[config.mk]
export PLATFORM = asap7
export DESIGN_NAME = fetch_stage
export DESIGN_NICKNAME = d
export VERILOG_FILES = /design/src/rtl/fetch_stage.sv
export SDC_FILE = /design/constraint.sdc
export NUM_CORES = 1
export LEC_CHECK = 0
export BUFFER_PORTS_ARGS = -buffer_cell BUFx2_ASAP7_75t_R
export CORE_UTILIZATION = 30
export CORNER = BC
export CTS_CLUSTER_DIAMETER = 40
export DETAILED_ROUTE_END_ITERATION = 8
export PLACE_DENSITY = 0.56
export SYNTH_ARGS = -nofsm -noshare
export SYNTH_HDL_FRONTEND = slang
export SYNTH_SLANG_ARGS = --single-unit
[constraint.sdc]
# times in ps, capacitances in fF
create_clock -name clk -period 235 [get_ports clk]
set_input_delay 23.5 -clock clk [delete_from_list [all_inputs] [get_ports clk]]
set_output_delay 23.5 -clock clk [all_outputs]
set_load 2 [all_outputs]
[src/rtl/fetch_stage.sv]
// Instruction fetch stage: PC sequencing, boot hold, halt on BREAK/error,
// and the IF/ID pipeline register feeding decode.
module fetch_stage #(
  parameter int                   WORD_SIZE     = 32,
  parameter int                   INST_MEM_SIZE = 256,
  parameter logic [WORD_SIZE-1:0] RESET_PC      = '0,
  parameter int                   BOOT_CYCLES   = 2
) (
  input  logic                 clk,
  input  logic                 rst,
  input  logic                 stall,
  input  logic                 flush,
  input  logic                 redirect,
  input  logic [WORD_SIZE-1:0] redirect_target,
  output logic [WORD_SIZE-1:0] imem_addr,
  input  logic [WORD_SIZE-1:0] imem_data,
  output logic [WORD_SIZE-1:0] ifid_instr,
  output logic [WORD_SIZE-1:0] ifid_pc4,
  output logic                 ifid_valid,
  output logic                 halted,
  output logic                 addr_err
);

  localparam int CW = (BOOT_CYCLES > 1) ? $clog2(BOOT_CYCLES) : 1;
  localparam logic [CW-1:0] CNT_LAST = CW'(BOOT_CYCLES - 1);
  localparam logic [WORD_SIZE-1:0] MEM_WORDS = WORD_SIZE'(INST_MEM_SIZE);
  localparam logic [WORD_SIZE-1:0] LAST_IDX = WORD_SIZE'(INST_MEM_SIZE - 1);
  localparam logic [WORD_SIZE-1:0] BREAK_W = WORD_SIZE'(32'h0000_000D);

  typedef enum logic [1:0] {
    S_BOOT,
    S_RUN,
    S_HALT
  } state_e;

  state_e                 state_q, state_d;
  logic [CW-1:0]          cnt_q, cnt_d;
  logic [WORD_SIZE-1:0]   pc_q, pc_d;
  logic [WORD_SIZE-1:0]   instr_q, instr_d;
  logic [WORD_SIZE-1:0]   pc4_q, pc4_d;
  logic                   valid_q, valid_d;
  logic                   err_q, err_d;

  logic [WORD_SIZE-1:0]   pc_plus4;
  logic [WORD_SIZE-1:0]   pc_idx;
  logic [WORD_SIZE-1:0]   tgt_idx;
  logic                   tgt_bad;
  logic                   last_word;
  logic                   is_break;

  assign pc_plus4  = pc_q + WORD_SIZE'(4);
  assign pc_idx    = {2'b00, pc_q[WORD_SIZE-1:2]};
  assign tgt_idx   = {2'b00, redirect_target[WORD_SIZE-1:2]};
  assign tgt_bad   = (redirect_target[1:0] != 2'b00) || (tgt_idx >= MEM_WORDS);
  assign last_word = (pc_idx == LAST_IDX);
  assign is_break  = (imem_data == BREAK_W);

  always_ff @(posedge clk or posedge rst) begin
    if (rst) begin
      state_q <= S_BOOT;
      cnt_q   <= '0;
      pc_q    <= RESET_PC;
      instr_q <= '0;
      pc4_q   <= '0;
      valid_q <= 1'b0;
      err_q   <= 1'b0;
    end else begin
      state_q <= state_d;
      cnt_q   <= cnt_d;
      pc_q    <= pc_d;
      instr_q <= instr_d;
      pc4_q   <= pc4_d;
      valid_q <= valid_d;
      err_q   <= err_d;
    end
  end

  always_comb begin
    state_d = state_q;
    cnt_d   = cnt_q;
    pc_d    = pc_q;
    instr_d = instr_q;
    pc4_d   = pc4_q;
    valid_d = valid_q;
    err_d   = err_q;
    unique case (state_q)
      S_BOOT: begin
        pc_d    = RESET_PC;
        instr_d = '0;
        pc4_d   = '0;
        valid_d = 1'b0;
        if (cnt_q == CNT_LAST) begin
          state_d = S_RUN;
        end else begin
          cnt_d = cnt_q + CW'(1);
        end
      end
      S_RUN: begin
        if (redirect) begin
          instr_d = '0;
          pc4_d   = '0;
          valid_d = 1'b0;
          if (tgt_bad) begin
            err_d   = 1'b1;
            state_d = S_HALT;
          end else begin
            pc_d = redirect_target;
          end
        end else if (flush) begin
          instr_d = '0;
          pc4_d   = '0;
          valid_d = 1'b0;
          if (!stall) pc_d = pc_plus4;
        end else if (!stall) begin
          instr_d = imem_data;
          pc4_d   = pc_plus4;
          valid_d = 1'b1;
          // BREAK or end of memory: keep the word, freeze pc here
          if (is_break || last_word) begin
            state_d = S_HALT;
            err_d   = err_q | last_word;
          end else begin
            pc_d = pc_plus4;
          end
        end
      end
      S_HALT: begin
        instr_d = '0;
        pc4_d   = '0;
        valid_d = 1'b0;
      end
      default: begin
        state_d = S_BOOT;
        cnt_d   = '0;
        pc_d    = RESET_PC;
        instr_d = '0;
        pc4_d   = '0;
        valid_d = 1'b0;
      end
    endcase
  end

  always_comb begin
    imem_addr  = pc_idx;
    ifid_instr = instr_q;
    ifid_pc4   = pc4_q;
    ifid_valid = valid_q;
    halted     = (state_q == S_HALT);
    addr_err   = err_q;
  end

endmodule

==> flow_summary.ini, run 1 <==
[critical_path]
worstSetupPathType = register to register
required_ps = 271
cp-start-kind = register
crit_arrival_ps = 274
r2r_cells = 6
end_kind = register
worstPathMaxFanout = 7

[clock_tree]
clock-sinks = 101
cts_tree = built
clk_latency_ps = 51
clkTransAtPathRegs_ps = 22
cts_buffer_depth = 2
htree_num_levels = 3
cts_buffers = 9
cts-root-buf = BUFx4

[die]
die_h_um = 18.9
core_area_um2 = 282
num_rows = 62
die_area_um2 = 357
initial_core_util_pct = 30.4
die_w_um = 18.9
ios = 168

[pwr]
p_per_area_mw_per_mm2 = 19600
vdd_drop_max_mv = 5.29
p_leak_nw = 61.6
power.internal_w = 0.00131
p_total_w = 0.00224
swShare_pct = 41.5
pwr-share-comb_pct = 55.3
switching_power_w = 0.000932
clockPowerShare_pct = 17.2
p_seq_share_pct = 27.5

[synthesis]
ys_types = 39
synth_ff_type = DFFASRHQNx1
synthArstFlopShare_pct = 100
synth_area_leader_cell = DFFASRHQNx1
syn_area_per_cell_um2 = 0.134
synthCells = 639
yosysTopAreaCellShare_pct = 44.7
ys_ff_latch = 101
netlist_area_um2 = 85.7
yosysWarnings = 1
seq_area_frac_synth_pct = 44.7
ys_top_cells_by_area = DFFASRHQNx1, AND2x2, INVx1

[drt]
ant_nets = 0
wl_mm = 2.51
vias = 7312
wl_per_cell_um = 2.24
vias_per_cell = 6.53
drc = 0
drt_first_pass_iters = 4
drt_iter0_markers = 176

[layout]
antennaDiodeCount = 0
drive_above_1_share_pct = 45.0
final_nets = 1059
final_common_cell = BUFx2
mostFrequentLayoutCells = BUFx2, INVx1, DFFASRHQNx1, TIEHIx1, AND2x2
syn2layout_area_growth_pct = 33.5
fin_cells = 1119

[outcome]
violations = negative hold slack, negative setup slack
outcome = complete, but fails checks

[global_routing]
grt_pass1_vias = 6639
grtUsagem2_pct = 19.7
grt_util_m4_pct = 3.27
grt.busiest_layer = M2
gr-total-overflow = 0
grt_max_degree = 66
grtUsageTotal_pct = 8.35
m3_usage_pct = 16.3
grt_pass1_wl_mm = 3.76

[sta]
fmax_mhz = 4210
finalCriticalPeriod_ps = 238
period_share_pct = 101
slew_violations = 0
worst_slack_ps = -2.51
fin_skew_ps = 4.78
worstMarginPinSlew_ps = 129
finalHoldViolations = 1
fin_setup_tns_ps = -3.18
rsz0062_at_grt = true
whs_ps = -1.11
finalSetupViolCount = 2
max-slew-margin-rel_pct = 59.6

[min_path]
hp-class = input port to async pin

[flow_run]
cap_violations = 0

[place]
portBuffers = 165
hpwlAfterDp_mm = 1.84
placed_cells = 1048
gp_congestion = 0.565
pre_cts_ws_ps = -3.59
logic make-up (layout without fill, tap and decap cells):
logic type | Yosys count | after routing | share of synthesized area, %
buffers and inverters | 154 | 409 | 9.64
XOR/XNOR | 14 | 14 | 2.62
AND/OR/NAND/NOR | 208 | 208 | 22.5
other | 2 | 103 | 0.102
flip-flops | 101 | 101 | 44.7
adder cells (fa/ha/maj) | 1 | 1 | 0.153
AO/OA/AOI/OAI | 159 | 159 | 20.4
through the flow:
stage	area, um^2	utilization (%)
CTS	114	40.4
detailed placement	108	38.4
global placement	108	38.4
floorplan	90.3	-
global route	114	40.6
finish	114	40.6
flip-flops by register name, summed over array words and instances, names as in the netlist:
register,count
ifid_instr,32
ifid_pc4,32
pc_q,32
state_q,2
addr_err,1
cnt_q,1
ifid_valid,1
cell usage after synthesis, types with 9 or more instances:
master / number
OA21x2: 25
BUFx2: 29
AOI21x1: 12
OA211x2: 12
OAI22x1: 14
NAND2x1: 19
XNOR2x2: 13
AND2x2: 79
OR4x1: 15
INVx1: 114
OR3x1: 23
AO32x1: 26
AND4x1: 13
DFFASRHQNx1: 101
OR2x2: 9
AO21x1: 54
AND3x1: 13
NOR2x1: 19
path summary, 6_finish.rpt:
check | startpoint | end | slack [ps]
hold / removal | rst | ifid_valid | -1
max in group asynchronous | rst | ifid_instr[20] | 193
min in group clk | redirect_target[14] | pc_q[14] | 3
setup / recovery | pc_q[16] | ifid_pc4[29] | -3
hold reg to reg | ifid_pc4[9] | ifid_pc4[9] | 39
setup reg to reg | pc_q[16] | ifid_pc4[29] | -3
what timing repair did:
item / CTS / global route
endpoints found under the hold margin: 71 / 1
setup buffers: 1 / 4
pin swaps: 0 / 7
gates resized for setup: 3 / 4
hold buffers: 49 / 1
setup endpoints to repair: 5 / 12
routing by layer:
metal | share of wire (%) | wire, um
M7 | 0 | 0
M6 | 0 | 0
M5 | 2.1 | 53
M4 | 11 | 265
M3 | 47 | 1170
M2 | 41 | 1020
power groups by stage:
stage	Sequential (W)	Clock (W)	Combinational [W]
detailed placement	0.000633	0	0.00120
floorplan	0.000661	0	0.000822
finish	0.000617	0.000387	0.00124
CTS	0.000618	0.000392	0.00123
global route	0.000623	0.000409	0.00129
global placement	0.000634	0	0.00120
worst max-delay path, cell delays in order (launching register included):
cell and delay, ps:
DFFASRHQNx1 50, OR3x1 26, OR5x2 51, OR3x1 30
OR3x2 31, XNOR2x2 23, AO21x1 13
area by class of cell:
class                      instances  area (um^2)
fill                            1468          168
multi-input combinational        382         39.4
sequential                       101         38.3
timing repair buffer             279         21.9
inverter                         114         5.00
tie                              103         4.51
tap                              124         3.62
clock buffer                      12         1.40
clock inverter                     4        0.365
Note: power is estimated with default switching activity, not from simulation.
==> run 2, diff against run 1 <==
--- a/config.mk
+++ b/config.mk
@@ -10,7 +10,6 @@
 export CORNER = BC
 export CTS_CLUSTER_DIAMETER = 40
 export DETAILED_ROUTE_END_ITERATION = 8
-export PLACE_DENSITY = 0.56
 export SYNTH_ARGS = -nofsm -noshare
 export SYNTH_HDL_FRONTEND = slang
 export SYNTH_SLANG_ARGS = --single-unit
==> flow_summary.ini, run 2 (synthesized netlist as in run 1, its figures left out) <==
[pwr]
p_total_w = 0.00224
switching_power_w = 0.000935
pwr-share-comb_pct = 55.9
p_seq_share_pct = 27.6
swShare_pct = 41.7
p_per_area_mw_per_mm2 = 19500
p_leak_nw = 62.1
vdd_drop_max_mv = 4.81
clockPowerShare_pct = 16.5
power.internal_w = 0.00131

[sta]
finalHoldViolations = 0
finalCriticalPeriod_ps = 234
fin_skew_ps = 4.52
slew_violations = 0
rsz0062_at_grt = true
worstMarginPinSlew_ps = 104
max-slew-margin-rel_pct = 67.5
period_share_pct = 99.4
worst_slack_ps = 1.33
finalSetupViolCount = 0
whs_ps = 2.64
fmax_mhz = 4280

[clock_tree]
clock-sinks = 101
clkTransAtPathRegs_ps = 23
cts_buffer_depth = 2
cts-root-buf = BUFx4
cts_buffers = 9
htree_num_levels = 3
cts_tree = built
clk_latency_ps = 51

[layout]
fin_cells = 1123
drive_above_1_share_pct = 45.3
final.fill_count = 1434
final_nets = 1064
syn2layout_area_growth_pct = 34.0
final_common_cell = BUFx2
utilization_pct = 40.7
mostFrequentLayoutCells = BUFx2, INVx1, DFFASRHQNx1, TIEHIx1, AND2x2
antennaDiodeCount = 0

[critical_path]
worstPathCellList = OR3x1, OR5x2, OR3x1, OR3x2, XNOR2x2, AO21x1
path_delay_family = simple AND/OR/NAND/NOR gates
worst-path-buf-inv = 0
critical_path.startpoint = pc_q[16]
crit_arrival_ps = 272
end_kind = register
cp-start-kind = register
crit_top_cell = OR3x1
slowest_stage = OR5x2
r2r_start = pc_q[16]
required_ps = 273
worstPathMaxFanout = 7
worstSetupPathType = register to register
slowest_delay_ps = 51

[outcome]
outcome = finished clean

[drt]
drt_first_pass_iters = 4
ant_nets = 0
vias_per_cell = 6.68
wl_mm = 2.49
drt_iter0_markers = 166
vias = 7501
drc = 0
wl_per_cell_um = 2.22

[flow_run]
cap_violations = 0

[die]
core_area_um2 = 282
die_h_um = 18.9
num_rows = 62
die_w_um = 18.9
initial_core_util_pct = 30.4
ios = 168
die_area_um2 = 357

[global_routing]
grt_max_degree = 53
grtUsageTotal_pct = 8.22
grt_pass1_vias = 6741
gr-total-overflow = 0
grt_pass1_wl_mm = 3.71

[min_path]
hp-class = input port to register
worstHoldStart = redirect_target[5]

[place]
pre_cts_ws_ps = -0.785
placed_cells = 1045
gp_congestion = 0.580
hpwlAfterDp_mm = 1.86
portBuffers = 165
run 2: changes by cell type in the layout (fill, tap and decap cells not counted), sizes merged:
cell,delta
BUF,+4
run 2: power groups by stage:
stage | clock, W | sequential, W | combinational (W)
3_3_place_gp | 0 | 0.000636 | 0.00119
2_1_floorplan | 0 | 0.000661 | 0.000822
6_report | 0.000369 | 0.000620 | 0.00125
4_1_cts | 0.000377 | 0.000620 | 0.00123
5_1_grt | 0.000394 | 0.000625 | 0.00130
3_5_place_dp | 0 | 0.000636 | 0.00119
run 2: worst paths after layout:
| path | to | slack [ps] | depth (start not counted) |
|---|---|---|---|
| hold / removal | pc_q[5] | 3 | 3 |
| setup reg to reg | ifid_pc4[29] | 1 | 6 |
| max in group asynchronous | ifid_pc4[21] | 180 | 5 |
| setup / recovery | ifid_pc4[29] | 1 | 6 |
| hold reg to reg | ifid_pc4[16] | 40 | 1 |
| min in group asynchronous | ifid_instr[2] | 12 | 5 |
run 2: layout make-up:
type	count	area [um^2]	area share, %
repair buffers	284	22.4	19.5
inverters	114	5.00	4.35
clock inverters	4	0.394	0.343
multi-input cells	382	39.5	34.4
tie cells	103	4.51	3.92
well taps	124	3.62	3.15
clock buffers	11	1.22	1.07
flip-flops and latches	101	38.3	33.3
run 2: per-stage QoR:
step                setup TNS [ps]  area [um^2]
floorplan                   -0.335         90.3
global placement                 0          108
detailed placement          -0.785          108
CTS                              0          114
global route                 -7.03          115
finish                           0          115
run 2: layer usage:
layer	global-route usage, %	wire [um]
M7	0	0
M6	0	0
M5	2.00	77
M4	3.05	317
M3	15.3	1110
M2	20.1	986
run 2: timing repair:
item | CTS | global route
endpoints found under the setup margin | 3 | 18
hold buffers | 51 | 0
setup buffers | 4 | 7
hold endpoints to repair | 56 | 0
cloned | 0 | 1
pin swaps | 1 | 12
resized for setup | 3 | 4
run 2: tightest hold or removal path: cells and delay by family:
| family | cells | cell delay, ps |
|---|---|---|
| AO/OA/AOI/OAI | 2 | 32 |
| buffers and inverters | 1 | 11 |
